This run uses the ASAP7 PDK with modified .lib files. The gates' delay, capacitance and power values were changed, so the results differ from those of the original ASAP7. The other PDK files (.lef, .gds, wire RC) are unchanged.

### config.mk
export PLATFORM = asap7
export DESIGN_NAME = axi_burst_writer
export DESIGN_NICKNAME = d
export VERILOG_FILES = /design/src/rtl/axi_burst_writer.sv
export SDC_FILE = /design/constraint.sdc
export NUM_CORES = 1
export LEC_CHECK = 0
export BUFFER_PORTS_ARGS = -buffer_cell BUFx2_ASAP7_75t_R
export CAP_MARGIN = 20
export CORE_UTILIZATION = 44
export CORNER = WC
export DETAILED_ROUTE_END_ITERATION = 10
export GPL_ROUTABILITY_DRIVEN = 0
export PLACE_DENSITY = 0.82
export SYNTH_ARGS = -nofsm -noshare
export SYNTH_HDL_FRONTEND = slang
export SYNTH_SLANG_ARGS = --single-unit
export WC_NLDM_LIB_FILES = /design/modified/asap7sc7p5t_AO_RVT_SS_nldm_211120.lib /design/modified/asap7sc7p5t_INVBUF_RVT_SS_nldm_220122.lib /design/modified/asap7sc7p5t_OA_RVT_SS_nldm_211120.lib /design/modified/asap7sc7p5t_SIMPLE_RVT_SS_nldm_211120.lib /design/modified/asap7sc7p5t_SEQ_RVT_SS_nldm_220123.lib
### constraint.sdc
# times in ps, capacitances in fF
create_clock -name aclk -period 335 [get_ports aclk]
set_clock_uncertainty 5 [all_clocks]
set_input_delay 0 -clock aclk [delete_from_list [all_inputs] [get_ports aclk]]
set_output_delay 0 -clock aclk [all_outputs]
set_load 2 [all_outputs]
### src/rtl/axi_burst_writer.sv
// AXI3 write-channel master: one INCR burst per command, AW -> W beats -> B,
// with a single burst in flight at a time.
module axi_burst_writer #(
    parameter int ADDR_WIDTH = 8,
    parameter int DATA_WIDTH = 32,
    parameter int ID_WIDTH   = 1,
    parameter int ID_VALUE   = 0,
    parameter int LEN_WIDTH  = 4
) (
    input  logic                    aclk,
    input  logic                    areset,
    // command
    input  logic                    cmd_valid,
    output logic                    cmd_ready,
    input  logic [ADDR_WIDTH-1:0]   cmd_addr,
    input  logic [LEN_WIDTH-1:0]    cmd_len,
    // client data stream
    input  logic [DATA_WIDTH-1:0]   wr_data,
    input  logic                    wr_valid,
    output logic                    wr_ready,
    // completion
    output logic                    done_valid,
    output logic [1:0]              done_resp,
    // AW channel
    output logic [ID_WIDTH-1:0]     awid,
    output logic [ADDR_WIDTH-1:0]   awaddr,
    output logic [LEN_WIDTH-1:0]    awlen,
    output logic [2:0]              awsize,
    output logic [1:0]              awburst,
    output logic                    awvalid,
    input  logic                    awready,
    // W channel
    output logic [DATA_WIDTH-1:0]   wdata,
    output logic [DATA_WIDTH/8-1:0] wstrb,
    output logic                    wlast,
    output logic                    wvalid,
    input  logic                    wready,
    // B channel
    input  logic [ID_WIDTH-1:0]     bid,
    input  logic [1:0]              bresp,
    input  logic                    bvalid,
    output logic                    bready
);

    localparam logic [1:0] S_IDLE = 2'd0;
    localparam logic [1:0] S_ADDR = 2'd1;
    localparam logic [1:0] S_DATA = 2'd2;
    localparam logic [1:0] S_RESP = 2'd3;

    localparam int SIZE = $clog2(DATA_WIDTH / 8);

    logic [1:0]            state_q, state_d;
    logic [LEN_WIDTH-1:0]  cnt_q, cnt_d;
    logic                  awvalid_q, awvalid_d;
    logic [ADDR_WIDTH-1:0] awaddr_q, awaddr_d;
    logic [LEN_WIDTH-1:0]  awlen_q, awlen_d;
    logic                  done_valid_q, done_valid_d;
    logic [1:0]            done_resp_q, done_resp_d;
    logic                  in_data;
    logic                  beat;
    logic                  last_beat;

    // bid is only carried for bus completeness; responses are in order
    logic unused_bid;
    assign unused_bid = ^bid;

    assign in_data   = (state_q == S_DATA);
    assign last_beat = (cnt_q == awlen_q);
    assign beat      = in_data && wr_valid && wready;

    // Constant AW attributes and state-decoded handshakes
    assign awid       = ID_WIDTH'(ID_VALUE);
    assign awsize     = 3'(SIZE);
    assign awburst    = 2'b01;
    assign awaddr     = awaddr_q;
    assign awlen      = awlen_q;
    assign awvalid    = awvalid_q;
    assign cmd_ready  = (state_q == S_IDLE);
    assign wdata      = wr_data;
    assign wstrb      = '1;
    assign wvalid     = in_data && wr_valid;
    assign wr_ready   = in_data && wready;
    assign wlast      = in_data && last_beat;
    assign bready     = (state_q == S_RESP);
    assign done_valid = done_valid_q;
    assign done_resp  = done_resp_q;

    // Next-state logic: serialize AW, W beats and B for one burst
    always_comb begin
        state_d      = state_q;
        cnt_d        = cnt_q;
        awvalid_d    = awvalid_q;
        awaddr_d     = awaddr_q;
        awlen_d      = awlen_q;
        done_valid_d = 1'b0;
        done_resp_d  = done_resp_q;
        case (state_q)
            S_IDLE: begin
                if (cmd_valid) begin
                    awaddr_d  = cmd_addr;
                    awlen_d   = cmd_len;
                    cnt_d     = '0;
                    awvalid_d = 1'b1;
                    state_d   = S_ADDR;
                end
            end
            S_ADDR: begin
                if (awvalid_q && awready) begin
                    awvalid_d = 1'b0;
                    state_d   = S_DATA;
                end
            end
            S_DATA: begin
                // counter parks on awlen at the final beat, so len=15 never wraps
                if (beat) begin
                    if (last_beat) state_d = S_RESP;
                    else           cnt_d   = cnt_q + 1'b1;
                end
            end
            S_RESP: begin
                if (bvalid) begin
                    done_resp_d  = bresp;
                    done_valid_d = 1'b1;
                    state_d      = S_IDLE;
                end
            end
            default: state_d = S_IDLE;
        endcase
    end

    // State registers with synchronous reset; reset abandons any burst
    always_ff @(posedge aclk) begin
        if (areset) begin
            state_q      <= S_IDLE;
            cnt_q        <= '0;
            awvalid_q    <= 1'b0;
            awaddr_q     <= '0;
            awlen_q      <= '0;
            done_valid_q <= 1'b0;
            done_resp_q  <= 2'b00;
        end else begin
            state_q      <= state_d;
            cnt_q        <= cnt_d;
            awvalid_q    <= awvalid_d;
            awaddr_q     <= awaddr_d;
            awlen_q      <= awlen_d;
            done_valid_q <= done_valid_d;
            done_resp_q  <= done_resp_d;
        end
    end

endmodule
### asap7_excerpts/config.mk
# Excerpt of asap7/config.mk
# A value set with ?= is a default, which the design's own settings replace.
export DONT_USE_CELLS          = *x1p*_ASAP7* *xp*_ASAP7*
export DONT_USE_CELLS          += SDF* ICG*
export IO_PLACER_H             ?= M4
export IO_PLACER_V             ?= M5
export MIN_ROUTING_LAYER       ?= M2
export MIN_CLK_ROUTING_LAYER   ?= M4
export MAX_ROUTING_LAYER       ?= M7
### asap7_excerpts/tech.lef
# Excerpt of asap7/lef/asap7_tech_1x_201209.lef
LAYER M2
  TYPE ROUTING ;
  DIRECTION HORIZONTAL ;
  WIDTH 0.018 ;
  PITCH 0.045 0.036 ;
END M2
LAYER M3
  TYPE ROUTING ;
  DIRECTION VERTICAL ;
  PITCH 0.036 ;
  WIDTH 0.018 ;
END M3
LAYER M4
  TYPE ROUTING ;
  DIRECTION HORIZONTAL ;
  PITCH 0.048 ;
  WIDTH 0.024 ;
END M4
LAYER M5
  TYPE ROUTING ;
  DIRECTION VERTICAL ;
  PITCH 0.048 ;
  WIDTH 0.024 ;
END M5
LAYER M6
  TYPE ROUTING ;
  DIRECTION HORIZONTAL ;
  PITCH 0.064 ;
  WIDTH 0.032 ;
END M6
LAYER M7
  TYPE ROUTING ;
  DIRECTION VERTICAL ;
  PITCH 0.064 ;
  WIDTH 0.032 ;
  TYPE ROUTING ;
  DIRECTION VERTICAL ;
END M7
# Excerpt of asap7/lef/asap7sc7p5t_28_R_1x_220121a.lef
SITE asap7sc7p5t
  CLASS CORE ;
  SIZE 0.054 BY 0.270 ;
END asap7sc7p5t
### asap7_excerpts/setRC.tcl
# Excerpt of asap7/setRC.tcl
# Resistance in kohm and capacitance in fF, per um of wire. Final timing uses extracted values instead.
set_layer_rc -layer M2 -resistance 4.62311E-02 -capacitance 1.84542E-01
set_layer_rc -layer M3 -resistance 3.63251E-02 -capacitance 1.53955E-01
set_layer_rc -layer M4 -resistance 2.03083E-02 -capacitance 1.89434E-01
set_layer_rc -layer M5 -resistance 1.93005E-02 -capacitance 1.71593E-01
set_layer_rc -layer M6 -resistance 1.18619E-02 -capacitance 1.76146E-01
set_layer_rc -layer M7 -resistance 1.25311E-02 -capacitance 1.47030E-01
set_wire_rc -signal -resistance 3.23151E-02 -capacitance 1.73323E-01
set_wire_rc -clock -resistance 5.13971E-02 -capacitance 1.44549E-01
### asap7_excerpts/modified/cells.lib
/* modified .lib (not the original values) */
/* Excerpt of the modified library that the flow read. Cells: for some kinds of gate, the type with
   the most instances after synthesis of the first run. It also covers part of the worst setup path
   after synthesis of the first run. Some of that path's arcs have their delay table, with only the
   index points near the path's slews and loads. Where several tables fit an arc's edges, the
   slowest sets its delay; tables that set no delay on this path are left out. The other tables are
   samples, cut to their first index points. All files have the units and conditions of the first.
   Other cells, attributes and tables are omitted. */
/* /design/modified/asap7sc7p5t_AO_RVT_SS_nldm_211120.lib (modified) */
library (asap7sc7p5t_AO_RVT_SS_nldm_211120) {
  delay_model : table_lookup;
  capacitive_load_unit (1,ff);
  leakage_power_unit : "1pW";
  time_unit : "1ps";
  voltage_unit : "1V";
  nom_voltage : 0.63;
  lu_table_template (delay_template_7x7_x1) {
    variable_1 : input_net_transition;
    variable_2 : total_output_net_capacitance;
  }
  cell (AO21x1_ASAP7_75t_R) {
    area : 0.08748;
    leakage_power () {
      value : 3334.74;
    }
    pin (Y) {
      direction : output;
      function : "(A1 * A2) + (B)";
      max_capacitance : 46.08;
      timing () {
        related_pin : "A1";
        timing_sense : positive_unate;
        timing_type : combinational;
        cell_rise (delay_template_7x7_x1) {
          index_1 ("5, 10");
          index_2 ("0.72, 1.44, 2.88");
          values ( \
            "13.2464, 16.0652, 21.2584", \
            "13.9243, 16.7447, 21.9372" \
          );
        }
      }
    }
    pin (A1) {
      direction : input;
      capacitance : 0.45791;
      rise_capacitance : 0.45791;
      fall_capacitance : 0.451283;
    }
    pin (A2) {
      direction : input;
      capacitance : 0.470144;
      rise_capacitance : 0.469932;
      fall_capacitance : 0.470144;
    }
    pin (B) {
      direction : input;
      capacitance : 0.470935;
      rise_capacitance : 0.467553;
      fall_capacitance : 0.470935;
    }
  }
}
/* /design/modified/asap7sc7p5t_INVBUF_RVT_SS_nldm_220122.lib (modified) */
library (asap7sc7p5t_INVBUF_RVT_SS_nldm_211120) {
  lu_table_template (delay_template_7x7_x1) {
    variable_1 : input_net_transition;
    variable_2 : total_output_net_capacitance;
  }
  power_lut_template (power_template_7x7_x1) {
    variable_1 : input_transition_time;
    variable_2 : total_output_net_capacitance;
  }
  cell (BUFx2_ASAP7_75t_R) {
    area : 0.0729;
    leakage_power () {
      value : 3658.65;
    }
    pin (Y) {
      direction : output;
      function : "A";
      max_capacitance : 92.16;
      internal_power () {
        related_pin : "A";
        rise_power (power_template_7x7_x1) {
          index_1 ("5, 10");
          index_2 ("1.44, 2.88");
          values ( \
            "0.108178, 0.113105", \
            "0.106682, 0.111445" \
          );
        }
      }
    }
    pin (A) {
      direction : input;
      capacitance : 0.400135;
      rise_capacitance : 0.400135;
      fall_capacitance : 0.400036;
    }
  }
  cell (BUFx6f_ASAP7_75t_R) {
    area : 0.1458;
    pin (Y) {
      direction : output;
      function : "A";
      max_capacitance : 184.32;
      timing () {
        related_pin : "A";
        timing_sense : positive_unate;
        timing_type : combinational;
        cell_rise (delay_template_7x7_x1) {
          index_1 ("5, 10");
          index_2 ("2.88, 5.76");
          values ( \
            "14.3734, 17.0249", \
            "15.7048, 18.4014" \
          );
        }
      }
    }
    pin (A) {
      direction : input;
      capacitance : 0.8842;
      rise_capacitance : 0.8842;
      fall_capacitance : 0.883236;
    }
  }
  cell (INVx1_ASAP7_75t_R) {
    area : 0.04374;
    leakage_power () {
      value : 1244.6;
    }
    pin (Y) {
      direction : output;
      function : "!A";
      max_capacitance : 46.08;
      timing () {
        related_pin : "A";
        timing_sense : negative_unate;
        timing_type : combinational;
        cell_rise (delay_template_7x7_x1) {
          index_1 ("5, 10");
          index_2 ("0.72, 1.44");
          values ( \
            "9.93603, 14.6233", \
            "11.7055, 16.4251" \
          );
        }
      }
    }
    pin (A) {
      direction : input;
      capacitance : 0.520889;
      rise_capacitance : 0.520889;
      fall_capacitance : 0.520301;
    }
  }
}
/* /design/modified/asap7sc7p5t_OA_RVT_SS_nldm_211120.lib (modified) */
library (asap7sc7p5t_OA_RVT_SS_nldm_211120) {
  lu_table_template (delay_template_7x7_x1) {
    variable_1 : input_net_transition;
    variable_2 : total_output_net_capacitance;
  }
  power_lut_template (power_template_7x7_x1) {
    variable_1 : input_transition_time;
    variable_2 : total_output_net_capacitance;
  }
  cell (OA211x2_ASAP7_75t_R) {
    area : 0.11664;
    leakage_power () {
      value : 3569.1;
    }
    pin (Y) {
      direction : output;
      function : "(A1 * B * C) + (A2 * B * C)";
      max_capacitance : 92.16;
      timing () {
        related_pin : "A1";
        timing_sense : positive_unate;
        timing_type : combinational;
        cell_rise (delay_template_7x7_x1) {
          index_1 ("5, 10");
          index_2 ("1.44, 2.88, 5.76");
          values ( \
            "23.0787, 27.0586, 33.7207", \
            "23.9251, 27.8952, 34.5654" \
          );
        }
      }
      internal_power () {
        related_pin : "C";
        when : "(!A1 * A2 * B)";
        rise_power (power_template_7x7_x1) {
          index_1 ("5, 10");
          index_2 ("1.44, 2.88");
          values ( \
            "0.0879644, 0.0902696", \
            "0.0875509, 0.0898628" \
          );
        }
      }
    }
    pin (A1) {
      direction : input;
      capacitance : 0.357489;
      rise_capacitance : 0.355543;
      fall_capacitance : 0.357489;
    }
    pin (A2) {
      direction : input;
      capacitance : 0.380308;
      rise_capacitance : 0.380308;
      fall_capacitance : 0.379953;
    }
    pin (B) {
      direction : input;
      capacitance : 0.288304;
      rise_capacitance : 0.288304;
      fall_capacitance : 0.284349;
    }
    pin (C) {
      direction : input;
      capacitance : 0.296373;
      rise_capacitance : 0.296373;
      fall_capacitance : 0.290933;
    }
  }
}
/* /design/modified/asap7sc7p5t_SIMPLE_RVT_SS_nldm_211120.lib (modified) */
library (asap7sc7p5t_SIMPLE_RVT_SS_nldm_211120) {
  lu_table_template (delay_template_7x7_x1) {
    variable_1 : input_net_transition;
    variable_2 : total_output_net_capacitance;
  }
  cell (AND3x1_ASAP7_75t_R) {
    area : 0.08748;
    leakage_power () {
      value : 3483.02;
    }
    pin (Y) {
      direction : output;
      function : "(A * B * C)";
      max_capacitance : 46.08;
    }
    pin (A) {
      direction : input;
      capacitance : 0.504775;
      rise_capacitance : 0.503282;
      fall_capacitance : 0.504775;
    }
    pin (B) {
      direction : input;
      capacitance : 0.470242;
      rise_capacitance : 0.470242;
      fall_capacitance : 0.461825;
    }
    pin (C) {
      direction : input;
      capacitance : 0.469516;
      rise_capacitance : 0.469516;
      fall_capacitance : 0.459472;
    }
  }
  cell (AND4x1_ASAP7_75t_R) {
    area : 0.10206;
    pin (Y) {
      direction : output;
      function : "(A * B * C * D)";
      max_capacitance : 46.08;
      timing () {
        related_pin : "D";
        timing_sense : positive_unate;
        timing_type : combinational;
        cell_rise (delay_template_7x7_x1) {
          index_1 ("10, 20, 40");
          index_2 ("0.72, 1.44, 2.88, 5.76");
          values ( \
            "36.5111, 41.8421, 50.8697, 66.9136", \
            "38.071, 43.4161, 52.423, 68.4692", \
            "40.8285, 46.1455, 55.1252, 71.1735" \
          );
        }
      }
    }
    pin (A) {
      direction : input;
      capacitance : 0.508816;
      rise_capacitance : 0.508211;
      fall_capacitance : 0.508816;
    }
    pin (B) {
      direction : input;
      capacitance : 0.470066;
      rise_capacitance : 0.470066;
      fall_capacitance : 0.461961;
    }
    pin (C) {
      direction : input;
      capacitance : 0.466724;
      rise_capacitance : 0.466724;
      fall_capacitance : 0.457211;
    }
    pin (D) {
      direction : input;
      capacitance : 0.484363;
      rise_capacitance : 0.484363;
      fall_capacitance : 0.473618;
    }
  }
  cell (NAND2x1_ASAP7_75t_R) {
    area : 0.08748;
    leakage_power () {
      value : 1489.05;
    }
    pin (Y) {
      direction : output;
      function : "(!A) + (!B)";
      max_capacitance : 46.08;
      timing () {
        related_pin : "A";
        timing_sense : negative_unate;
        timing_type : combinational;
        cell_rise (delay_template_7x7_x1) {
          index_1 ("5, 10");
          index_2 ("0.72, 1.44, 2.88");
          values ( \
            "9.81253, 12.9239, 19.0157", \
            "10.8904, 14.0285, 20.1455" \
          );
        }
      }
    }
    pin (A) {
      direction : input;
      capacitance : 0.628931;
      rise_capacitance : 0.628931;
      fall_capacitance : 0.606846;
    }
    pin (B) {
      direction : input;
      capacitance : 0.628622;
      rise_capacitance : 0.628559;
      fall_capacitance : 0.628622;
    }
  }
  cell (NOR2x1_ASAP7_75t_R) {
    area : 0.08748;
    leakage_power () {
      value : 1839.44;
    }
    pin (Y) {
      direction : output;
      function : "(!A * !B)";
      max_capacitance : 46.08;
      timing () {
        related_pin : "A";
        timing_sense : negative_unate;
        timing_type : combinational;
        cell_rise (delay_template_7x7_x1) {
          index_1 ("5, 10, 20");
          index_2 ("0.72, 1.44");
          values ( \
            "10.1796, 13.5742", \
            "11.3711, 14.7908", \
            "13.4336, 16.8789" \
          );
        }
      }
    }
    pin (A) {
      direction : input;
      capacitance : 0.676948;
      rise_capacitance : 0.657426;
      fall_capacitance : 0.676948;
    }
    pin (B) {
      direction : input;
      capacitance : 0.688071;
      rise_capacitance : 0.688071;
      fall_capacitance : 0.68683;
    }
  }
  cell (OR2x2_ASAP7_75t_R) {
    area : 0.08748;
    leakage_power () {
      value : 3037.27;
    }
    pin (Y) {
      direction : output;
      function : "(A) + (B)";
      max_capacitance : 92.16;
    }
    pin (A) {
      direction : input;
      capacitance : 0.345315;
      rise_capacitance : 0.339189;
      fall_capacitance : 0.345315;
    }
    pin (B) {
      direction : input;
      capacitance : 0.355379;
      rise_capacitance : 0.355379;
      fall_capacitance : 0.354645;
    }
  }
  cell (OR3x1_ASAP7_75t_R) {
    area : 0.08748;
    pin (Y) {
      direction : output;
      function : "(A) + (B) + (C)";
      max_capacitance : 46.08;
      timing () {
        related_pin : "B";
        timing_sense : positive_unate;
        timing_type : combinational;
        cell_rise (delay_template_7x7_x1) {
          index_1 ("10, 20");
          index_2 ("0.72, 1.44, 2.88");
          values ( \
            "11.7294, 14.3854, 19.4734", \
            "13.6122, 16.262, 21.3545" \
          );
        }
      }
    }
    pin (A) {
      direction : input;
      capacitance : 0.400901;
      rise_capacitance : 0.400901;
      fall_capacitance : 0.40036;
    }
    pin (B) {
      direction : input;
      capacitance : 0.372959;
      rise_capacitance : 0.368146;
      fall_capacitance : 0.372959;
    }
    pin (C) {
      direction : input;
      capacitance : 0.37334;
      rise_capacitance : 0.366818;
      fall_capacitance : 0.37334;
    }
  }
  cell (TIEHIx1_ASAP7_75t_R) {
    area : 0.04374;
    leakage_power () {
      value : 2.47146;
    }
    pin (H) {
      direction : output;
      function : "1";
    }
  }
  cell (XNOR2x2_ASAP7_75t_R) {
    area : 0.16038;
    leakage_power () {
      value : 6723.92;
    }
    pin (Y) {
      direction : output;
      function : "(A * B) + (!A * !B)";
      max_capacitance : 92.16;
      timing () {
        related_pin : "A";
        timing_sense : negative_unate;
        timing_type : combinational;
        when : "!B";
        cell_rise (delay_template_7x7_x1) {
          index_1 ("40, 80");
          index_2 ("1.44, 2.88, 5.76");
          values ( \
            "42.0505, 46.2996, 54.1206", \
            "47.3831, 51.5823, 59.4491" \
          );
        }
      }
    }
    pin (A) {
      direction : input;
      capacitance : 0.893169;
      rise_capacitance : 0.892363;
      fall_capacitance : 0.893169;
    }
    pin (B) {
      direction : input;
      capacitance : 0.850203;
      rise_capacitance : 0.850203;
      fall_capacitance : 0.765912;
    }
  }
}
/* /design/modified/asap7sc7p5t_SEQ_RVT_SS_nldm_220123.lib (modified) */
library (asap7sc7p5t_SEQ_RVT_SS_nldm_220123) {
  lu_table_template (delay_template_7x7) {
    variable_1 : input_net_transition;
    variable_2 : total_output_net_capacitance;
  }
  power_lut_template (passive_power_template_7x1) {
    variable_1 : input_transition_time;
  }
  cell (DFFHQNx1_ASAP7_75t_R) {
    area : 0.2916;
    leakage_power () {
      value : 6831.68;
    }
    pin (QN) {
      direction : output;
      function : "IQN";
      max_capacitance : 46.08;
      timing () {
        related_pin : "CLK";
        timing_sense : non_unate;
        timing_type : rising_edge;
        cell_fall (delay_template_7x7) {
          index_1 ("5, 10, 20");
          index_2 ("1.44, 2.88, 5.76");
          values ( \
            "69.5263, 81.2965, 98.4321", \
            "71.1541, 82.936, 100.076", \
            "74.411, 86.1844, 103.332" \
          );
        }
      }
    }
    pin (CLK) {
      direction : input;
      capacitance : 0.303714;
      rise_capacitance : 0.303666;
      fall_capacitance : 0.303714;
      internal_power () {
        when : "(!D * !QN)";
        fall_power (passive_power_template_7x1) {
          index_1 ("5, 10");
          values ( \
            "0.415198, 0.413263" \
          );
        }
      }
    }
    pin (D) {
      direction : input;
      capacitance : 0.356814;
      rise_capacitance : 0.356814;
      fall_capacitance : 0.352687;
    }
    ff (IQN,IQNN) {
      clocked_on : "CLK";
      next_state : "!D";
    }
  }
}
The following results are with the modified .lib, not the original.
Use of the excerpt's cells after synthesis of the first run:

Instances and area
* BUFx2: count 64, area 4.666 um^2
* DFFHQNx1: count 22, area 6.415 um^2
* INVx1: count 22, area 0.962 um^2
* OA211x2: count 16, area 1.866 um^2
* OR2x2: count 12, area 1.050 um^2
* AND3x1: count 8, area 0.700 um^2
* AND4x1: count 4, area 0.408 um^2
* AO21x1: count 4, area 0.350 um^2
* NAND2x1: count 4, area 0.350 um^2
* OR3x1: count 4, area 0.350 um^2
* XNOR2x2: count 3, area 0.481 um^2
* NOR2x1: count 3, area 0.262 um^2
* BUFx6f: count 2, area 0.292 um^2
* TIEHIx1: count 1, area 0.044 um^2
* other types (19): count 33, area 4.316 um^2
* all cells: count 202, area 22.512 um^2

Slew, load and delay along the worst setup path after synthesis of the first run:

Ideal clock, no wire load.

* path type: flip-flop to flip-flop
* clock arrival at the launching flip-flop: 0.0 ps

Arc by arc
* DFFHQNx1: arc CLK to QN, edges rise to fall, input slew 0.0 ps, load 3.10 fF, arc delay 80.9 ps, output arrival 80.9 ps
* XNOR2x2: arc A to Y, edges fall to rise, input slew 51.3 ps, load 0.48 fF, arc delay 40.7 ps, output arrival 121.7 ps
* AND4x1: arc D to Y, edges rise to rise, input slew 11.4 ps, load 1.79 fF, arc delay 44.2 ps, output arrival 165.9 ps
* AND4x1: arc D to Y, edges rise to rise, input slew 30.8 ps, load 0.37 fF, arc delay 37.0 ps, output arrival 202.9 ps
* OR3x1: arc B to Y, edges rise to rise, input slew 15.0 ps, load 0.88 fF, arc delay 13.3 ps, output arrival 216.1 ps
* BUFx6f: arc A to Y, edges rise to rise, input slew 9.7 ps, load 0.36 fF, arc delay 13.3 ps, output arrival 229.4 ps

* arrival: 229.4 ps
* required time: 306.5 ps
* slack: 77.1 ps

The following results are with the modified .lib, not the original.
==> impl_metrics.py, run 1 <==
metrics = {
    "timing": {
        "max_slew.worst_pin.slew_ps": 97.7,
        "finalHoldViolations": 0,
        "finalSetupViolCount": 0,
        "slew_viol_final": 0,
        "finalCriticalPeriod_ps": 299,
        "timing.final.ws_setup_ps": 36.1,
        "rsz0062_at_grt": "false",
        "max_freq_mhz": 3350,
        "slew-limit-headroom": 0.695,
        "timing.setup.tns_ps": 0,
        "finalCritPeriodShare": 0.892,
    },
    "synth": {
        "synth.most_common_cell": "BUFx2",
        "yosysTopAreaCellShare": 0.285,
        "ys_ff_latch": 22,
        "ys.flop_type": "DFFHQNx1",
        "syn_area_per_cell_sq_um": 0.111,
        "async_flop_share": 0,
        "synth_cell_type_count": 33,
        "yosys_warnings": 1,
        "synth_common_cells": "64 x BUFx2, 22 x DFFHQNx1, 22 x INVx1, 16 x OA211x2, 12 x OR2x2",
        "yosys-top-cells-area": "DFFHQNx1 28%, BUFx2 21%, OA211x2 8.3%",
        "syn_inst": 202,
        "synth-seq-area-share": 0.285,
        "synthesis.area_sq_um": 22.5,
        "synth.largest_area_cell": "DFFHQNx1",
    },
    "clock_network": {
        "cts.sinks": 22,
        "clk-insertion-delay-late_ps": 44,
        "post-cts-setup-buffers": 0,
        "htreeDepth": 1,
        "cts_tree": "done",
        "path_clk_slew_ps": 33,
        "numCtsBuffers": 3,
        "cts_root_buffer": "BUFx2",
        "cts_buffer_depth": 2,
    },
    "power": {
        "ir_worst_vdd_mv": 1.38,
        "p_leak_nw": 634,
        "finalPower_w": 0.000124,
        "power_density_nw_per_um2": 4630,
    },
    "global_route": {
        "grt_max_degree": 14,
        "grt_pass1_wl_um": 789,
        "grt_usage": 0.0713,
        "grt_pass1_vias": 1811,
        "grt_overflow": 0,
    },
    "drt": {
        "vias": 1699,
        "drtAntennaViolNets": 0,
        "drt_iter0_drc": 74,
        "dr.pass1.iters": 3,
        "vias_per_cell": 5.72,
        "drc": 0,
        "wirelength_um": 480,
        "wl_per_cell_um": 1.62,
    },
    "floorplan": {
        "die_w_um": 9.15,
        "io_pins": 117,
        "core_sq_um": 49.7,
        "die-area_sq_um": 83.8,
        "start_util": 0.453,
        "dieHeight_um": 9.15,
        "num_rows": 26,
    },
    "placement": {
        "pre_cts_ws_ps": 61.6,
        "dp_hpwl_um": 293,
        "dp.cells": 239,
        "io_buffers": 41,
    },
    "setup_path": {
        "crit_type": "register to output port",
        "worst_ep_required_time_ps": 330,
        "cp-start-kind": "register",
        "worstReg2RegStart": "state_q[1]$_SDFFE_PP0P_",
        "reg2reg_slack_ps": 63,
        "endpoint_kind": "output port",
        "cp.arrival_ps": 294,
        "reg2regPathDepth": 4,
        "r2r-end": "cnt_q[1]$_SDFFE_PP0P_",
        "critPathMaxFanout": 7,
    },
    "layout": {
        "antenna_cells": 0,
        "nNetsFinal": 300,
        "drive_gt1_frac": 0.633,
        "stdcell_count": 297,
        "area_growth_pct": 18.9,
    },
    "flow_run": {
        "max_cap_violations": 0,
    },
    "run_status": {
        "outcome": "complete, no violations",
    },
    "min_path": {
        "whs_path_depth": 5,
        "min-delay-start": "areset",
        "hp-class": "primary input to register",
        "whs_endpoint": "cnt_q[0]$_SDFFE_PP0P_",
    },
}
==> metrics by stage <==
stage               hold WS [ps]   util  cell area (sq um)
floorplan                  -4.95      -               22.9
global placement           -4.96  0.454               22.6
detailed placement         -4.96  0.454               22.6
CTS                         2.81  0.539               26.8
global route                3.09  0.539               26.8
finish                      3.51  0.539               26.8
==> worst max-delay path, stage by stage (launching register included) <==
cell and delay [ps]:
DFFHQNx1 111, XNOR2x1 37, AND4x1 51, AND2x2 29, BUFx2 21
==> where the power goes <==
| part | leakage [nW] | internal, W | switching (W) |
|---|---|---|---|
| Combinational | 498 | 0.0000183 | 0.0000207 |
| Clock | 6.73 | 0.00000610 | 0.0000146 |
| Sequential | 129 | 0.0000611 | 0.00000242 |
==> per-layer routing <==
metal	part of all wire	routed length, um	global-route usage	vias up
M7	0	0	0	-
M1	-	-	-	670
M3	0.44	210	0.130	154
M4	0.12	59	0.0460	73
M6	0	0	0	0
M2	0.32	154	0.124	802
M5	0.11	55	0.0546	0
==> timing repair <==
item | CTS | global route
hold endpoints to repair | 52 | 0
resized for setup | 0 | 0
hold buffers | 54 | 0
==> placed cells by master (no fill, tap or decap) <==
master / count
AND2x2: 7
DFFHQNx1: 22
OA211x2: 16
XOR2x1: 1
OR3x1: 4
XNOR2x1: 1
AND4x2: 1
AOI21x1: 1
AO21x1: 4
TIEHIx1: 6
NAND3x1: 1
OR4x1: 1
BUFx3: 4
OA21x2: 3
OR2x4: 1
INVx2: 2
INVx1: 22
AND3x1: 8
BUFx2: 98
AND4x1: 4
XOR2x2: 3
NOR2x1: 3
AO31x2: 1
XNOR2x2: 3
AO211x2: 1
AOI211x1: 1
OR2x2: 12
AND5x1: 3
NAND2x1: 4
OA31x2: 3
TIELOx1: 4
==> cells by family (layout without fill, tap and decap cells) <==
family / Yosys count / in the layout / synth area share
flip-flops: 22 / 22 / 0.285
AND/OR/NAND/NOR: 49 / 49 / 0.203
AO/OA/AOI/OAI: 30 / 30 / 0.175
XOR/XNOR: 8 / 8 / 0.0583
buffers and inverters: 91 / 126 / 0.275
other: 2 / 10 / 0.00389
==> sequential cells by signal, indices dropped and copies added, names as in the netlist <==
| register | cells |
|---|---|
| awaddr | 8 |
| awlen | 4 |
| cnt_q | 4 |
| done_resp | 2 |
| state_q | 2 |
| awvalid | 1 |
| done_valid | 1 |
==> how the worst max path moves through the flow <==
stage / start / depth (start not counted) / slack, ps / end
final: cnt_q[0]$_SDFFE_PP0P_ / 4 / 36 / wlast
after global routing: cnt_q[0]$_SDFFE_PP0P_ / 4 / 28 / wlast
after CTS: cnt_q[0]$_SDFFE_PP0P_ / 4 / 36 / wlast
after detailed placement: state_q[1]$_SDFFE_PP0P_ / 4 / 62 / cnt_q[1]$_SDFFE_PP0P_
after global placement: state_q[1]$_SDFFE_PP0P_ / 4 / 62 / cnt_q[1]$_SDFFE_PP0P_
after floorplan: cnt_q[3]$_SDFFE_PP0P_ / 5 / 77 / cnt_q[0]$_SDFFE_PP0P_
==> final cells by class <==
type,count,area (sq um)
Clock inverter,1,0.0583
Timing Repair Buffer,99,7.28
Sequential cell,22,6.42
Tap cell,52,1.52
Inverter,23,1.02
Fill cell,242,22.9
Multi-Input combinational cell,87,9.83
Clock buffer,3,0.219
Tie cell,10,0.437
Power figures use the tool's default switching activity.
==> run 2, diff against run 1 <==
- ABC_CLOCK_PERIOD_IN_PS: unset -> 280
- clock period: 335 -> 280 ps (I/O delays scaled with it)
The following results are with the modified .lib, not the original.
==> impl_metrics.py, run 2 (synthesis results as in run 1) <==
metrics = {
    "flow_run": {
        "max_cap_violations": 0,
    },
    "floorplan": {
        "die_w_um": 9.15,
        "start_util": 0.453,
        "core_sq_um": 49.7,
        "io_pins": 117,
        "die-area_sq_um": 83.8,
        "dieHeight_um": 9.15,
        "num_rows": 26,
    },
    "drt": {
        "drtAntennaViolNets": 0,
        "drc": 0,
        "dr.pass1.iters": 3,
        "wirelength_um": 488,
        "drt_iter0_drc": 71,
        "vias_per_cell": 5.73,
        "wl_per_cell_um": 1.59,
        "vias": 1753,
    },
    "timing": {
        "timing.setup.tns_ps": 0,
        "max_slew.worst_pin.slew_ps": 56.9,
        "slew_viol_final": 0,
        "finalCriticalPeriod_ps": 270,
        "finalCritPeriodShare": 0.965,
        "hold_ws_ps": 2.47,
        "finalHoldViolations": 0,
        "timing.final.ws_setup_ps": 9.73,
        "finalSetupViolCount": 0,
        "max_freq_mhz": 3700,
        "rsz0062_at_grt": "false",
        "slew-limit-headroom": 0.822,
    },
    "global_route": {
        "grt_overflow": 0,
        "grt_max_degree": 23,
        "grt_pass1_wl_um": 770,
        "grt_pass1_vias": 1803,
        "grt_busiest_layer": "M3",
        "use_m2": 0.116,
        "m4_usage": 0.0421,
        "grt_usage": 0.0692,
        "grt_use_m3": 0.136,
    },
    "setup_path": {
        "endpoint_kind": "output port",
        "cp_slowest_cell": "DFFHQNx1",
        "cp.arrival_ps": 265,
        "cp_top_family": "flip-flops",
        "crit_buf_inv": 1,
        "cp_cell_sequence": "XNOR2x2 -> AND4x2 -> AND2x2 -> BUFx2",
        "slowest_delay_ps": 86,
        "crit_type": "register to output port",
        "cp-start-kind": "register",
        "reg2regPathDepth": 5,
        "critPathMaxFanout": 4,
        "worst_ep_required_time_ps": 275,
        "path_depth": 4,
    },
    "clock_network": {
        "htreeDepth": 1,
        "path_clk_slew_ps": 33,
        "clk-insertion-delay-late_ps": 44,
        "cts.sinks": 22,
        "cts_tree": "done",
        "cts_root_buffer": "BUFx2",
        "cts_buffer_depth": 2,
        "numCtsBuffers": 3,
    },
    "layout": {
        "nNetsFinal": 309,
        "layout_commonest_cell": "BUFx2",
        "largest_register_ffs": 8,
        "drive_gt1_frac": 0.650,
        "area_growth_pct": 23.0,
        "antenna_cells": 0,
        "nFillCells": 237,
        "multi_input_area_sq_um": 9.84,
        "final_cell_mix": "98 x BUFx2, 22 x INVx1, 22 x DFFHQNx1",
        "seqCellArea_sq_um": 6.42,
    },
    "power": {
        "p_leak_nw": 674,
        "ir_worst_vdd_mv": 1.42,
        "power_density_nw_per_um2": 5640,
        "finalPower_w": 0.000156,
    },
    "placement": {
        "io_buffers": 41,
        "dp_hpwl_um": 292,
        "pre_cts_ws_ps": 18.3,
    },
    "min_path": {
        "hp-class": "primary input to register",
        "whs_path_depth": 5,
    },
    "run_status": {
        "outcome": "complete, no violations",
    },
}
## run 2: cell count changes in the layout (fill, tap and decap cells not counted)
| cell | delta |
|---|---|
| BUFx3 | +9 |
| AND4x2 | +1 |
| BUFx8 | +1 |
| AND4x1 | -1 |
| INVx2 | -1 |
## run 2: what timing repair did
action	CTS	global route
endpoints found under the hold margin	52	2
cloned	0	0
setup buffers	1	3
hold buffers	53	1
setup endpoints to repair	1	1
gates resized for setup	0	1
## run 2: path summary, 6_finish.rpt
check | from | endpoint | slack [ps]
setup / recovery | cnt_q[3]$_SDFFE_PP0P_ | wlast | 10
hold / removal | areset | cnt_q[0]$_SDFFE_PP0P_ | 2
setup reg to reg | awlen[1]$_SDFFE_PP0P_ | cnt_q[1]$_SDFFE_PP0P_ | 15
hold reg to reg | awaddr[5]$_SDFFE_PP0P_ | awaddr[5]$_SDFFE_PP0P_ | 81
## run 2: final cells by class
cell class,instances,share of cell area
multi-input cells,87,0.355
flip-flops and latches,22,0.232
repair buffers,108,0.291
well taps,52,0.0548
clock buffers,4,0.0142
tie cells,10,0.0158
inverters,23,0.0369
## run 2: worst register-to-register path, stage by stage (launching register included)
cell,delay (ps)
DFFHQNx1,84
BUFx3,26
XOR2x2,37
OR4x1,24
AND5x1,54
OA31x2,23
## run 2: stage by stage
step	instances	instance area [sq um]	utilization
3_5_place_dp	244	23.0	0.463
4_1_cts	302	27.3	0.550
5_1_grt	306	27.7	0.558
6_report	306	27.7	0.558
2_1_floorplan	210	22.9	-
3_3_place_gp	244	23.0	0.463
## run 2: layer usage
metal | wire length [um] | part of all wire | vias up
M5 | 51 | 0.10 | 0
M4 | 60 | 0.12 | 67
M6 | 0 | 0 | 0
M3 | 223 | 0.46 | 153
M7 | 0 | 0 | -
M1 | - | - | 688
M2 | 152 | 0.31 | 845
## run 2: power by group
group / total, W / internal [W] / switching [W]
clock network: 0.0000311 / 0.0000142 / 0.0000169
registers: 0.0000755 / 0.0000731 / 0.00000232
logic: 0.0000496 / 0.0000233 / 0.0000257
